==> config.mk <==
export PLATFORM = ihp-sg13g2
export DESIGN_NAME = mul_sum_stage
export DESIGN_NICKNAME = d
export VERILOG_FILES = /design/src/rtl/mul_sum_stage.sv
export SDC_FILE = /design/constraint.sdc
export NUM_CORES = 1
export LEC_CHECK = 0
export ABC_AREA = 1
export ABC_CLOCK_PERIOD_IN_PS = 8800
export BUFFER_PORTS_ARGS = -buffer_cell sg13g2_buf_2
export CAP_MARGIN = 20
export CORE_MARGIN = 20
export CORE_UTILIZATION = 45
export DETAILED_ROUTE_END_ITERATION = 12
export PLACE_DENSITY = 0.67
export SLEW_MARGIN = 15
export SYNTH_ARGS = -nofsm -noshare
export SYNTH_HDL_FRONTEND = slang
export SYNTH_SLANG_ARGS = --single-unit
==> constraint.sdc <==
create_clock -name clk -period 8.8 [get_ports clk]
set_input_delay 2.64 -clock clk [delete_from_list [all_inputs] [get_ports clk]]
set_output_delay 2.64 -clock clk [all_outputs]
set_load 0.01 [all_outputs]
==> src/rtl/mul_sum_stage.sv <==
// Final two-stage adder for the multiplier: folds the two 64-bit partial sums and returns the low or high product word.
// Optional macro MUL_STAT_EN adds the mul_cnt completed-operation counter port.
module mul_sum_stage (
    input  logic        clk,
    input  logic        rstn,
    input  logic        mul_in_valid,
    output logic        mul_in_ready,
    input  logic [63:0] mul_tmp1,
    input  logic [63:0] mul_tmp2,
    input  logic [1:0]  mul_op,
    input  logic [4:0]  mul_tag,
    input  logic        mul_flush,
    output logic        mul_out_valid,
    input  logic        mul_out_ready,
    output logic [31:0] mul_result,
    output logic [4:0]  mul_out_tag
`ifdef MUL_STAT_EN
    ,
    output logic [31:0] mul_cnt
`endif
);

    logic        s1_valid_q, s1_valid_d;
    logic [31:0] s1_lo_q, s1_lo_d;
    logic        s1_carry_q, s1_carry_d;
    logic [31:0] s1_hi1_q, s1_hi1_d;
    logic [31:0] s1_hi2_q, s1_hi2_d;
    logic        s1_hi_sel_q, s1_hi_sel_d;
    logic [4:0]  s1_tag_q, s1_tag_d;

    logic        s2_valid_q, s2_valid_d;
    logic [31:0] s2_lo_q, s2_lo_d;
    logic [31:0] s2_hi_q, s2_hi_d;
    logic        s2_hi_sel_q, s2_hi_sel_d;
    logic [4:0]  s2_tag_q, s2_tag_d;

    logic        s1_adv;
    logic        s2_adv;
    logic        accept;
    logic [32:0] lo_sum;

    assign s2_adv       = !s2_valid_q || mul_out_ready;
    assign s1_adv       = !s1_valid_q || s2_adv;
    assign mul_in_ready = s1_adv;
    assign accept       = mul_in_valid && mul_in_ready;
    assign lo_sum       = {1'b0, mul_tmp1[31:0]} + {1'b0, mul_tmp2[31:0]};

    // Flush only kills the valid bits; stale data behind a cleared valid is harmless.
    always_comb begin
        s1_valid_d  = s1_valid_q;
        s1_lo_d     = s1_lo_q;
        s1_carry_d  = s1_carry_q;
        s1_hi1_d    = s1_hi1_q;
        s1_hi2_d    = s1_hi2_q;
        s1_hi_sel_d = s1_hi_sel_q;
        s1_tag_d    = s1_tag_q;
        if (s1_adv) begin
            s1_valid_d = accept;
        end
        if (accept) begin
            s1_lo_d     = lo_sum[31:0];
            s1_carry_d  = lo_sum[32];
            s1_hi1_d    = mul_tmp1[63:32];
            s1_hi2_d    = mul_tmp2[63:32];
            s1_hi_sel_d = mul_op[0] ^ mul_op[1];
            s1_tag_d    = mul_tag;
        end
        if (mul_flush) begin
            s1_valid_d = 1'b0;
        end
    end

    always_comb begin
        s2_valid_d  = s2_valid_q;
        s2_lo_d     = s2_lo_q;
        s2_hi_d     = s2_hi_q;
        s2_hi_sel_d = s2_hi_sel_q;
        s2_tag_d    = s2_tag_q;
        if (s2_adv) begin
            s2_valid_d = s1_valid_q;
            if (s1_valid_q) begin
                s2_lo_d     = s1_lo_q;
                s2_hi_d     = s1_hi1_q + s1_hi2_q + {31'd0, s1_carry_q};
                s2_hi_sel_d = s1_hi_sel_q;
                s2_tag_d    = s1_tag_q;
            end
        end
        if (mul_flush) begin
            s2_valid_d = 1'b0;
        end
    end

    always_ff @(posedge clk) begin
        if (!rstn) begin
            s1_valid_q  <= 1'b0;
            s1_lo_q     <= '0;
            s1_carry_q  <= 1'b0;
            s1_hi1_q    <= '0;
            s1_hi2_q    <= '0;
            s1_hi_sel_q <= 1'b0;
            s1_tag_q    <= '0;
            s2_valid_q  <= 1'b0;
            s2_lo_q     <= '0;
            s2_hi_q     <= '0;
            s2_hi_sel_q <= 1'b0;
            s2_tag_q    <= '0;
        end else begin
            s1_valid_q  <= s1_valid_d;
            s1_lo_q     <= s1_lo_d;
            s1_carry_q  <= s1_carry_d;
            s1_hi1_q    <= s1_hi1_d;
            s1_hi2_q    <= s1_hi2_d;
            s1_hi_sel_q <= s1_hi_sel_d;
            s1_tag_q    <= s1_tag_d;
            s2_valid_q  <= s2_valid_d;
            s2_lo_q     <= s2_lo_d;
            s2_hi_q     <= s2_hi_d;
            s2_hi_sel_q <= s2_hi_sel_d;
            s2_tag_q    <= s2_tag_d;
        end
    end

    // Output word chosen purely from S2 registers.
    assign mul_out_valid = s2_valid_q;
    assign mul_result    = s2_hi_sel_q ? s2_hi_q : s2_lo_q;
    assign mul_out_tag   = s2_tag_q;

`ifdef MUL_STAT_EN
    logic [31:0] cnt_q, cnt_d;

    always_comb begin
        cnt_d = cnt_q;
        if (s2_valid_q && mul_out_ready) begin
            cnt_d = cnt_q + 32'd1;
        end
    end

    always_ff @(posedge clk) begin
        if (!rstn) begin
            cnt_q <= '0;
        end else begin
            cnt_q <= cnt_d;
        end
    end

    assign mul_cnt = cnt_q;
`endif

endmodule

==> qor.yml, run 1 <==
floorplan:
  die_h_um: 241
  start_util_pct: 46.1
  n_tap_cell: 0
  core-area_um2: 39300
  io_pins: 179
  die_x_um: 241
  fp.dieArea_um2: 58000
  core.rowCount: 52
global_routing:
  grt_pass1_vias: 9125
  grt.total_usage_pct: 8.04
  antenna_found_initial: 0
  grt_start_max_net_pins: 17
  grt-ovfl-total: 0
  grt_pass1_wl_um: 55700
synth:
  synth-simple-area-share_pct: 17.6
  synth_area_leaders: "dfrbpq_1, o21ai_1, a21oi_1, nand2_1, inv_1"
  syn_avg_cell_area_um2: 13.7
  synth_xor_area_share_pct: 4.80
  synth_comb_area_leader: "compound AO/OA/AOI/OAI gates"
  ys_seq_area_share_pct: 47.3
  syn_area_um2: 18100
  ys_warn_count: 1
  synth_mux_area_share_pct: 0
  yosysTopAreaCellShare_pct: 47.3
  synthCells: 1319
  synth_compound_area_share_pct: 21.7
  yosysTopAreaCell: "dfrbpq_1"
  ys_seq_elements: 175
  synth_cell_types: 28
setup_path:
  r2r_cells: 29
  r2r-end: "s2_hi_q[30]"
  rr_startpoint: "s1_carry_q"
  cp_cell_sequence: "buf_2 > inv_1 > nand3_1 > buf_2"
  crit_fanout: 3
  cpPeakStageDelay_ns: 0.12
  critPathKind: "input pin to output port"
  end_kind: "output port"
  cp_data_required_time_ns: 6.16
  crit_slowest_cell: "buf_2"
  start_kind: "input pin"
  cpMostUsedCell: "buf_2"
  reg2reg_slack_ns: 6.03
  arrival_ns: 2.97
finish:
  fillCellCount: 2230
  antennaDiodeCount: 0
  fin_nets: 1889
  drive_above_1_share_pct: 15.2
  syn2layout_area_growth_pct: 25.5
route:
  drt_iter0_drc: 354
  wl_metal4_um: 349
  route.detailed.drc: 0
  wire_per_inst_um: 20.0
  vias: 8877
  routed_wl_um: 35200
  vias_per_cell: 5.04
  ant_nets: 0
  drtPass1Iterations: 4
  metal2_length_um: 21000
  wl_metal3_um: 13900
power:
  pwr-share-seq_pct: 53.1
  power.total_mw: 2.18
  peakVddDrop_mv: 2.36
  netSwitchingFraction_pct: 18.9
  power_switching_mw: 0.411
  p_clk_share_pct: 37.3
  p_per_area_nw_per_um2: 95.6
  p_leak_nw: 1150
  intPower_mw: 1.76
  pwr-share-comb_pct: 9.6
cts:
  clkTransAtPathRegs_ns: 0.03
  postCtsResizedCells: 0
  insertion_delay_ns: 0.37
  cts_sinks: 175
  cts_root_buf: "buf_8"
  cts_made_buffers: 49
  cts_tree: "built"
  clockBufferDepth: 3
  postCtsSetupBuffers: 0
  cts_hold_repair.buffers: 0
  ctsHtreeMaxLevel: 5
placement:
  place_congestion: 0.559
  dp_hpwl_um: 29000
  portBuffers: 178
timing:
  fin_crit_sh_pct: 63.8
  tightest_slew_ns: 0.365
  drv_slew: 0
  hold_slack_ns: 0.286
  drv_fanout: 1
  rsz0062_at_grt: "false"
  fmax_ghz: 0.178
  tns_ns: 0
  min_period_ns: 5.61
  clock_skew_ns: 0.00810
  setup_viol: 0
  relSlewSlack_pct: 85.4
  hold_violations: 0
min_path:
  hold_path.class: "register to register"
  whs_path_depth: 2
  min_to: "mul_out_tag[0]"
  hp-start: "s1_tag_q[0]"
status:
  outcome: "finished with violations"
  violations: "max-fanout violations"
run:
  drv_cap: 0
how the worst max path moves through the flow:
stage	from	end	slack, ns	cells after the start
floorplan	mul_out_ready	mul_in_ready	3.35	2
global placement	mul_out_ready	mul_in_ready	3.20	4
detailed placement	mul_out_ready	mul_in_ready	3.19	4
CTS	mul_out_ready	mul_in_ready	3.19	4
global route	mul_out_ready	mul_in_ready	3.16	4
finish	mul_out_ready	mul_in_ready	3.19	4
critical path: cells and delay by family:
family                 cells  cell delay, ns
buffers and inverters      3            0.22
AND/OR/NAND/NOR            1            0.11
power by group through the flow:
stage               registers [mW]  logic (mW)  clock network, mW
floorplan                     1.16       0.142                  0
global placement              1.16       0.204                  0
detailed placement            1.17       0.208                  0
CTS                           1.16       0.209              0.821
global route                  1.16       0.237              0.858
finish                        1.16       0.208              0.812
cell type report:
cell class                 instances  area, µm²  share of cell area, %
sequential                       175       8570                   37.7
multi-input combinational        893       7990                   35.1
timing repair buffer             270       2280                   10.0
clock buffer                      49       1500                   6.61
tie                              175       1270                   5.58
inverter                         185       1050                   4.62
clock inverter                    15       81.6                  0.359
cell families after synthesis:
family | count (synthesis)
XOR/XNOR | 60
buffers and inverters | 250
AO/OA/AOI/OAI | 432
AND/OR/NAND/NOR | 401
flip-flops | 175
other | 1
synthesized netlist by cell type (all sizes together):
cell type,number
nand2,238
o21ai,227
a21oi,203
inv,185
dfrbpq,175
nor2,82
buf,65
xnor2,31
xor2,29
nand3,24
nand2b,19
nor2b,18
or2,14
and2,3
nor3,2
a21o,1
a221oi,1
nand4,1
tiehi,1
per-stage QoR:
stage                     worst slack (ns)  instance area (µm²)  cells  utilization (%)
after global routing                  3.16                22800   1762             57.8
final                                 3.19                22800   1762             57.8
after global placement                3.20                21200   1698             53.8
after floorplan                       3.35                19400   1493                -
after detailed placement              3.19                21200   1698             53.8
after CTS                             3.19                22800   1762             57.8
metal layers:
layer | part of all wire [%] | track usage (%)
Metal2 | 60 | 21.2
Metal3 | 39 | 11.9
Metal4 | 0.99 | 0.0225
Metal5 | 0 | 0
sequential cells by signal, indices dropped and copies added (netlist names):
signal and count:
s1_carry_q 1, s1_hi1_q 32, s1_hi_sel_q 1, mul_out_valid 1, s1_tag_q 5, s1_lo_q 32
s1_hi2_q 32, mul_out_tag 5, s2_hi_sel_q 1, s2_hi_q 32, s2_lo_q 32, s1_valid_q 1
placed cells by master (no fill, tap or decap), drive strengths merged, types with 14 or more instances in the layout:
cell    count
nand3      24
nor2b      18
nor2       82
o21ai     227
xnor2      31
tiehi     175
nand2     238
or2        14
dfrbpq    175
buf       319
nand2b     19
inv       200
xor2       29
a21oi     203
(Power assumes the default switching activity.)
==> run 2, diff against run 1 <==
--- a/config.mk
+++ b/config.mk
@@ -6,13 +6,13 @@
 export NUM_CORES = 1
 export LEC_CHECK = 0
 export ABC_AREA = 1
-export ABC_CLOCK_PERIOD_IN_PS = 8800
+export ABC_CLOCK_PERIOD_IN_PS = 4970
 export BUFFER_PORTS_ARGS = -buffer_cell sg13g2_buf_2
 export CAP_MARGIN = 20
 export CORE_MARGIN = 20
 export CORE_UTILIZATION = 45
 export DETAILED_ROUTE_END_ITERATION = 12
-export PLACE_DENSITY = 0.67
+export PLACE_DENSITY = 0.69
 export SLEW_MARGIN = 15
 export SYNTH_ARGS = -nofsm -noshare
 export SYNTH_HDL_FRONTEND = slang
==> constraint.sdc (replaced) <==
create_clock -name clk -period 4.97 [get_ports clk]
set_input_delay 1.491 -clock clk [delete_from_list [all_inputs] [get_ports clk]]
set_output_delay 1.491 -clock clk [all_outputs]
set_load 0.01 [all_outputs]
==> run 2 against run 1 <==
Effect of this change:
- via count grew 0.56%
- the run still ends with max-fanout violations unresolved
- clock skew grew 0.012 ns
- critical path depth grew 31
- sequential power grew 77%
- power grew 77%
- largest cell class unchanged
- final area is the same
- core utilization is the same
- clock-buffer cell count is the same
- setup slack lost 1.8 ns
- sequential cell count is the same
- combinational power grew 78%
==> qor.yml, run 2 (synthesis gave the netlist of run 1 again) <==
timing:
  hold_slack_ns: 0.289  # was 0.286 ns
  hold_violations: 0  # unchanged
  drv_fanout: 1  # unchanged
  drv_slew: 0  # unchanged
  fmax_ghz: 0.277
  clock_skew_ns: 0.0201  # was 0.00810 ns
  relSlewSlack_pct: 91.0  # was 85.4%
  min_period_ns: 3.62
  fin_crit_sh_pct: 72.8
  tightest_slew_ns: 0.227  # was 0.365 ns
  setup_viol: 0  # unchanged
  tns_ns: 0  # unchanged
  rsz0062_at_grt: "false"  # unchanged
floorplan:
  core.rowCount: 52  # unchanged
  core-area_um2: 39300  # unchanged
  start_util_pct: 46.1  # unchanged
  io_pins: 179  # unchanged
  die_h_um: 241  # unchanged
  fp.dieArea_um2: 58000  # unchanged
  die_x_um: 241  # unchanged
  n_tap_cell: 0  # unchanged
setup_path:
  crit_fanout: 3  # unchanged
  end_kind: "register"  # was output port
  critPathKind: "input pin to register"  # was input pin to output port
  cpMostUsedCell: "nand2_1"  # was buf_2
  r2r_cells: 28  # was 29
  crit_slowest_cell: "o21ai_1"  # was buf_2
  cp_data_required_time_ns: 5.22  # was 6.16 ns
  arrival_ns: 3.87  # was 2.97 ns
  start_kind: "input pin"  # unchanged
  cpPeakStageDelay_ns: 0.18  # was 0.12 ns
finish:
  final_common_cell: "o21ai_1"  # unchanged
  antennaDiodeCount: 0  # unchanged
  instances_no_fill: 1762  # unchanged
  fin_nets: 1889  # unchanged
  syn2layout_area_growth_pct: 25.5  # unchanged
  seqCellArea_um2: 8570  # unchanged
  final_cell_mix: "o21ai_1, nand2_1, a21oi_1"  # unchanged
  drive_above_1_share_pct: 15.2  # unchanged
  multi_input_area_um2: 7990  # unchanged
  fillCellCount: 2248  # was 2230
cts:
  clkTransAtPathRegs_ns: 0.03  # about the same
  insertion_delay_ns: 0.38  # was 0.37 ns
  clockBufferDepth: 3  # unchanged
  cts_hold_repair.buffers: 0  # unchanged
  cts_tree: "built"  # unchanged
  postCtsResizedCells: 0  # unchanged
  cts_root_buf: "buf_8"  # unchanged
  postCtsSetupBuffers: 0  # unchanged
  ctsHtreeMaxLevel: 5  # unchanged
  cts_sinks: 175  # unchanged
  cts_made_buffers: 49  # unchanged
global_routing:
  grt-ovfl-total: 0  # unchanged
  grt_pass1_vias: 9083  # was 9125
  use_metal2_pct: 20.9  # was 21.2%
  grt_pass1_wl_um: 55200  # was 55700 µm
  grt.total_usage_pct: 7.94  # was 8.04%
  gr-usage-metal4_pct: 0  # was 0.0225%
  busiest_layer: "Metal2"  # unchanged
  grt_start_max_net_pins: 17  # unchanged
  use_metal3_pct: 11.8  # was 11.9%
  antenna_found_initial: 0  # unchanged
power:
  power.total_mw: 3.84  # was 2.18 mW
  p_per_area_nw_per_um2: 169  # was 95.6 nW/µm²
  peakVddDrop_mv: 4.66  # was 2.36 mV
  p_leak_nw: 1150  # about the same
route:
  drt_iter0_drc: 266  # was 354
  vias_per_cell: 5.07  # was 5.04
  metal2_length_um: 20600  # was 21000 µm
  route.detailed.drc: 0  # unchanged
  drtPass1Iterations: 4  # unchanged
  wl_metal3_um: 13900  # about the same
  ant_nets: 0  # unchanged
  vias: 8927  # was 8877
  wl_metal4_um: 427  # was 349 µm
  routed_wl_um: 35000  # was 35200 µm
  wire_per_inst_um: 19.8  # was 20.0 µm
placement:
  place_congestion: 0.570  # was 0.559
  portBuffers: 178  # unchanged
  dp_hpwl_um: 28900  # was 29000 µm
  place_inst: 1698  # unchanged
min_path:
  hold_path.class: "register to register"  # unchanged
  whs_path_depth: 2  # unchanged
status:
  outcome: "finished with violations"  # unchanged
  violations: "max-fanout violations"  # unchanged
run:
  drv_cap: 0  # unchanged
==> run 2: final timing paths <==
| path | slack [ns] | start | to |
|---|---|---|---|
| setup / recovery | 1.35 | mul_tmp2[0] | s1_carry_q |
| hold / removal | 0.29 | s1_hi_sel_q | s2_hi_sel_q |
| setup reg to reg | 2.23 | s1_carry_q | s2_hi_q[26] |
| hold reg to reg | 0.29 | s1_hi_sel_q | s2_hi_sel_q |
==> run 2: layout make-up <==
class	count	share of cell area, %
Inverter	185	4.62
Timing Repair Buffer	270	10.0
Clock inverter	15	0.359
Sequential cell	175	37.7
Clock buffer	49	6.61
Tie cell	175	5.58
Multi-Input combinational cell	893	35.1
==> run 2: metrics by stage <==
step	cell area (µm²)	worst slack (ns)	util, %
after floorplan	19400	1.41	-
after global placement	21200	1.10	53.8
after detailed placement	21200	0.974	53.8
after CTS	22800	1.36	57.8
after global routing	22800	1.06	57.8
final	22800	1.35	57.8
==> run 2: critical path: cells and delay by family <==
kind	cells	cell delay (ns)
and+or+nand+nor	31	2.02
AOI/OAI and AO/OA	3	0.31
buffers and inverters	1	0.06
==> run 2: per-layer routing <==
metal / vias to the layer above / share of wire [%]
Metal1: 5075 / -
Metal2: 3785 / 59
Metal3: 67 / 40
Metal4: 0 / 1.2
Metal5: - / 0
==> run 2: report_power, final <==
group	internal [mW]	switching, mW
Sequential	2.01	0.0327
Clock	0.964	0.464
Combinational	0.147	0.222
==> run 3, diff against run 2 <==
--- a/config.mk
+++ b/config.mk
@@ -5,8 +5,8 @@
 export SDC_FILE = /design/constraint.sdc
 export NUM_CORES = 1
 export LEC_CHECK = 0
-export ABC_AREA = 1
-export ABC_CLOCK_PERIOD_IN_PS = 4970
+export ABC_AREA = 0
+export ABC_CLOCK_PERIOD_IN_PS = 2900
 export BUFFER_PORTS_ARGS = -buffer_cell sg13g2_buf_2
 export CAP_MARGIN = 20
 export CORE_MARGIN = 20
==> constraint.sdc (replaced) <==
create_clock -name clk -period 2.9 [get_ports clk]
set_input_delay 0.87 -clock clk [delete_from_list [all_inputs] [get_ports clk]]
set_output_delay 0.87 -clock clk [all_outputs]
set_load 0.01 [all_outputs]
==> run 3 against run 2 <==
Effect of this change:
- the flow still finishes with violations (max-fanout violations)
- core utilization decreased by 1.2 points
- synthesized cell count increased by 3.0%
- clock power increased by 72%
- register-to-register slack got worse by 1.9 ns
- final area increased by 5.8%
- sequential cell count unchanged
- via count increased by 9.8%
- die area increased by 6.5%
- hold slack improved by 0.0030 ns
- final cell count increased by 1.1%
- global-route usage increased by 0.85 points
- critical path type unchanged
==> qor.yml, run 3 <==
status:
  outcome: "finished with violations"  # unchanged
  violations: "max-fanout violations"  # unchanged
timing:
  min_period_ns: 2.61
  tightest_slew_ns: 0.354  # was 0.227 ns
  tns_ns: 0  # unchanged
  drv_fanout: 1  # unchanged
  setup_viol: 0  # unchanged
  hold_violations: 0  # unchanged
  fmax_ghz: 0.382
  relSlewSlack_pct: 85.9  # was 91.0%
  hold_slack_ns: 0.292  # was 0.289 ns
  rsz0062_at_grt: "false"  # unchanged
  drv_slew: 0  # unchanged
  fin_crit_sh_pct: 90.2
  clock_skew_ns: 0.00817  # was 0.0201 ns
  finalWorstSetupSlack_ns: 0.285  # was 1.35 ns
floorplan:
  die_x_um: 248  # was 241 µm
  core.rowCount: 54  # was 52
  n_tap_cell: 0  # unchanged
  start_util_pct: 46.0  # was 46.1%
  core-area_um2: 42500  # was 39300 µm²
  die_h_um: 248  # was 241 µm
  fp.dieArea_um2: 61700  # was 58000 µm²
  io_pins: 179  # unchanged
global_routing:
  grt-ovfl-total: 0  # unchanged
  grt_start_max_net_pins: 17  # unchanged
  grt_pass1_wl_um: 64200  # was 55200 µm
  antenna_found_initial: 0  # unchanged
  grt.total_usage_pct: 8.79  # was 7.94%
  grt_pass1_vias: 9999  # was 9083
cts:
  cts_root_buf: "buf_8"  # unchanged
  cts_tree: "built"  # unchanged
  postCtsSetupBuffers: 0  # unchanged
  cts_sinks: 175  # unchanged
  insertion_delay_ns: 0.37  # was 0.38 ns
  cts_made_buffers: 49  # unchanged
  clkTransAtPathRegs_ns: 0.03  # about the same
  cts_hold_repair.buffers: 0  # unchanged
  ctsHtreeMaxLevel: 5  # unchanged
  postCtsResizedCells: 0  # unchanged
  clockBufferDepth: 3  # unchanged
finish:
  final_common_cell: "nand2_1"  # was o21ai_1
  fin_nets: 1909  # was 1889
  fin_area_um2: 24100  # was 22800 µm²
  seqCellArea_um2: 8570  # unchanged
  multi_input_area_um2: 10000  # was 7990 µm²
  instances_no_fill: 1782  # was 1762
  final_cell_mix: "nand2_1, a21oi_1, buf_2"  # was o21ai_1, nand2_1, a21oi_1
  antennaDiodeCount: 0  # unchanged
  final_util_pct: 56.6  # was 57.8%
  syn2layout_area_growth_pct: 23.1  # was 25.5%
  fillCellCount: 2448  # was 2248
  drive_above_1_share_pct: 13.7  # was 15.2%
synth:
  synth_cell_types: 33  # was 28
  ys_seq_elements: 175  # unchanged
  yosysTopAreaCellShare_pct: 43.8  # was 47.3%
  synthCells: 1358  # was 1319
  synth_area_leaders: "dfrbpq_1, nand2_1, a21oi_1, xnor2_1, buf_1"  # was dfrbpq_1, o21ai_1, a21oi_1, nand2_1, inv_1
  synth_top_cells_by_count: "nand2_1, a21oi_1, dfrbpq_1"  # was o21ai_1, nand2_1, a21oi_1
  yosysTopAreaCell: "dfrbpq_1"  # unchanged
  synth_ff_type: "dfrbpq_1"  # unchanged
  ys_warn_count: 1  # unchanged
  yosysMostFrequentCell: "nand2_1"  # was o21ai_1
  ys_seq_area_share_pct: 43.8  # was 47.3%
  syn_avg_cell_area_um2: 14.4  # was 13.7 µm²
  syn_area_um2: 19600  # was 18100 µm²
placement:
  place_congestion: 0.525  # was 0.570
  dp_worst_setup_slack_ns: -0.0671  # was 0.974 ns
  place_inst: 1718  # was 1698
  placed_cell_area_um2: 22500  # was 21200 µm²
  portBuffers: 178  # unchanged
  dp_hpwl_um: 33600  # was 28900 µm
power:
  p_clk_share_pct: 37.6  # was 37.2%
  power.total_mw: 6.55  # was 3.84 mW
  p_leak_nw: 1260  # was 1150 nW
  netSwitchingFraction_pct: 18.7  # about the same
  p_per_area_nw_per_um2: 272  # was 169 nW/µm²
  intPower_mw: 5.33  # was 3.12 mW
  peakVddDrop_mv: 10.4  # was 4.66 mV
  pwr-share-comb_pct: 9.3  # was 9.6%
  power_switching_mw: 1.23  # was 0.719 mW
  pwr-share-seq_pct: 53.1  # was 53.2%
setup_path:
  critPathKind: "input pin to register"  # unchanged
  crit_fanout: 7  # was 3
  start_kind: "input pin"  # unchanged
  cp_data_required_time_ns: 3.15  # was 5.22 ns
  arrival_ns: 2.87  # was 3.87 ns
  end_kind: "register"  # unchanged
route:
  drt_iter0_drc: 391  # was 266
  wire_per_inst_um: 23.3  # was 19.8 µm
  ant_nets: 0  # unchanged
  vias_per_cell: 5.50  # was 5.07
  vias: 9805  # was 8927
  drtPass1Iterations: 4  # unchanged
  routed_wl_um: 41500  # was 35000 µm
  route.detailed.drc: 0  # unchanged
run:
  drv_cap: 0  # unchanged
min_path:
  hold_path.class: "register to register"  # unchanged
-- run 3: cell count changes after synthesis, moves of 11 or more --
cell	previous run	this run
nor3_1	2	35
a221oi_1	1	19
a21o_1	1	22
buf_1	62	92
nand2_2	28	0
mux2_1	0	33
xnor2_1	31	87
a22oi_1	0	11
and3_1	0	12
inv_1	180	39
nand2_1	210	333
and2_1	3	17
o21ai_1	227	60
-- run 3: logic make-up after synthesis --
family	after synthesis	share of synthesized area, %
simple gates	576	23.5
compound gates	318	16.0
flops	175	43.8
buf+inv	137	4.83
xor+xnor	118	8.76
mux	33	3.06
other cells	1	0.0371
-- run 3: final timing paths --
path                                  start             end  slack (ns)  depth (start not counted)
worst max register to register  s1_hi2_q[0]     s2_hi_q[29]        0.30                         13
worst min-delay path            s1_tag_q[1]  mul_out_tag[1]        0.29                          2
worst min register to register  s1_tag_q[1]  mul_out_tag[1]        0.29                          2
worst max-delay path            mul_tmp2[9]      s1_carry_q        0.29                         15
-- run 3: layer usage --
metal | GRT usage (%) | wire length, µm
Metal2 | 23.6 | 24400
Metal3 | 12.8 | 16400
Metal4 | 0 | 673
Metal5 | 0 | 0
-- run 3: area by class of cell --
cell class                 count  area share [%]
clock buffer                  49            6.25
clock inverter                15           0.339
inverter                      39           0.882
multi-input combinational   1045            41.7
sequential                   175            35.6
tie                          175            5.28
timing repair buffer         284            9.96
-- run 3: critical path: stages --
cell and delay, ns:
buf_2 0.09, xnor2_1 0.14, or3_1 0.18, nand3b_1 0.13, a21o_1 0.17, nand3b_1 0.09
a221oi_1 0.09, or4_1 0.24, a221oi_1 0.15, buf_1 0.18, o21ai_1 0.12, nand4_1 0.07
nand3_1 0.13, o21ai_1 0.12, nor2b_1 0.10
-- run 3: power by group through the flow --
stage	Sequential [mW]	Clock [mW]	Combinational (mW)
after floorplan	3.48	0	0.418
after global placement	3.51	0	0.594
after detailed placement	3.51	0	0.606
after CTS	3.48	2.48	0.610
after global routing	3.49	2.60	0.686
final	3.48	2.46	0.611
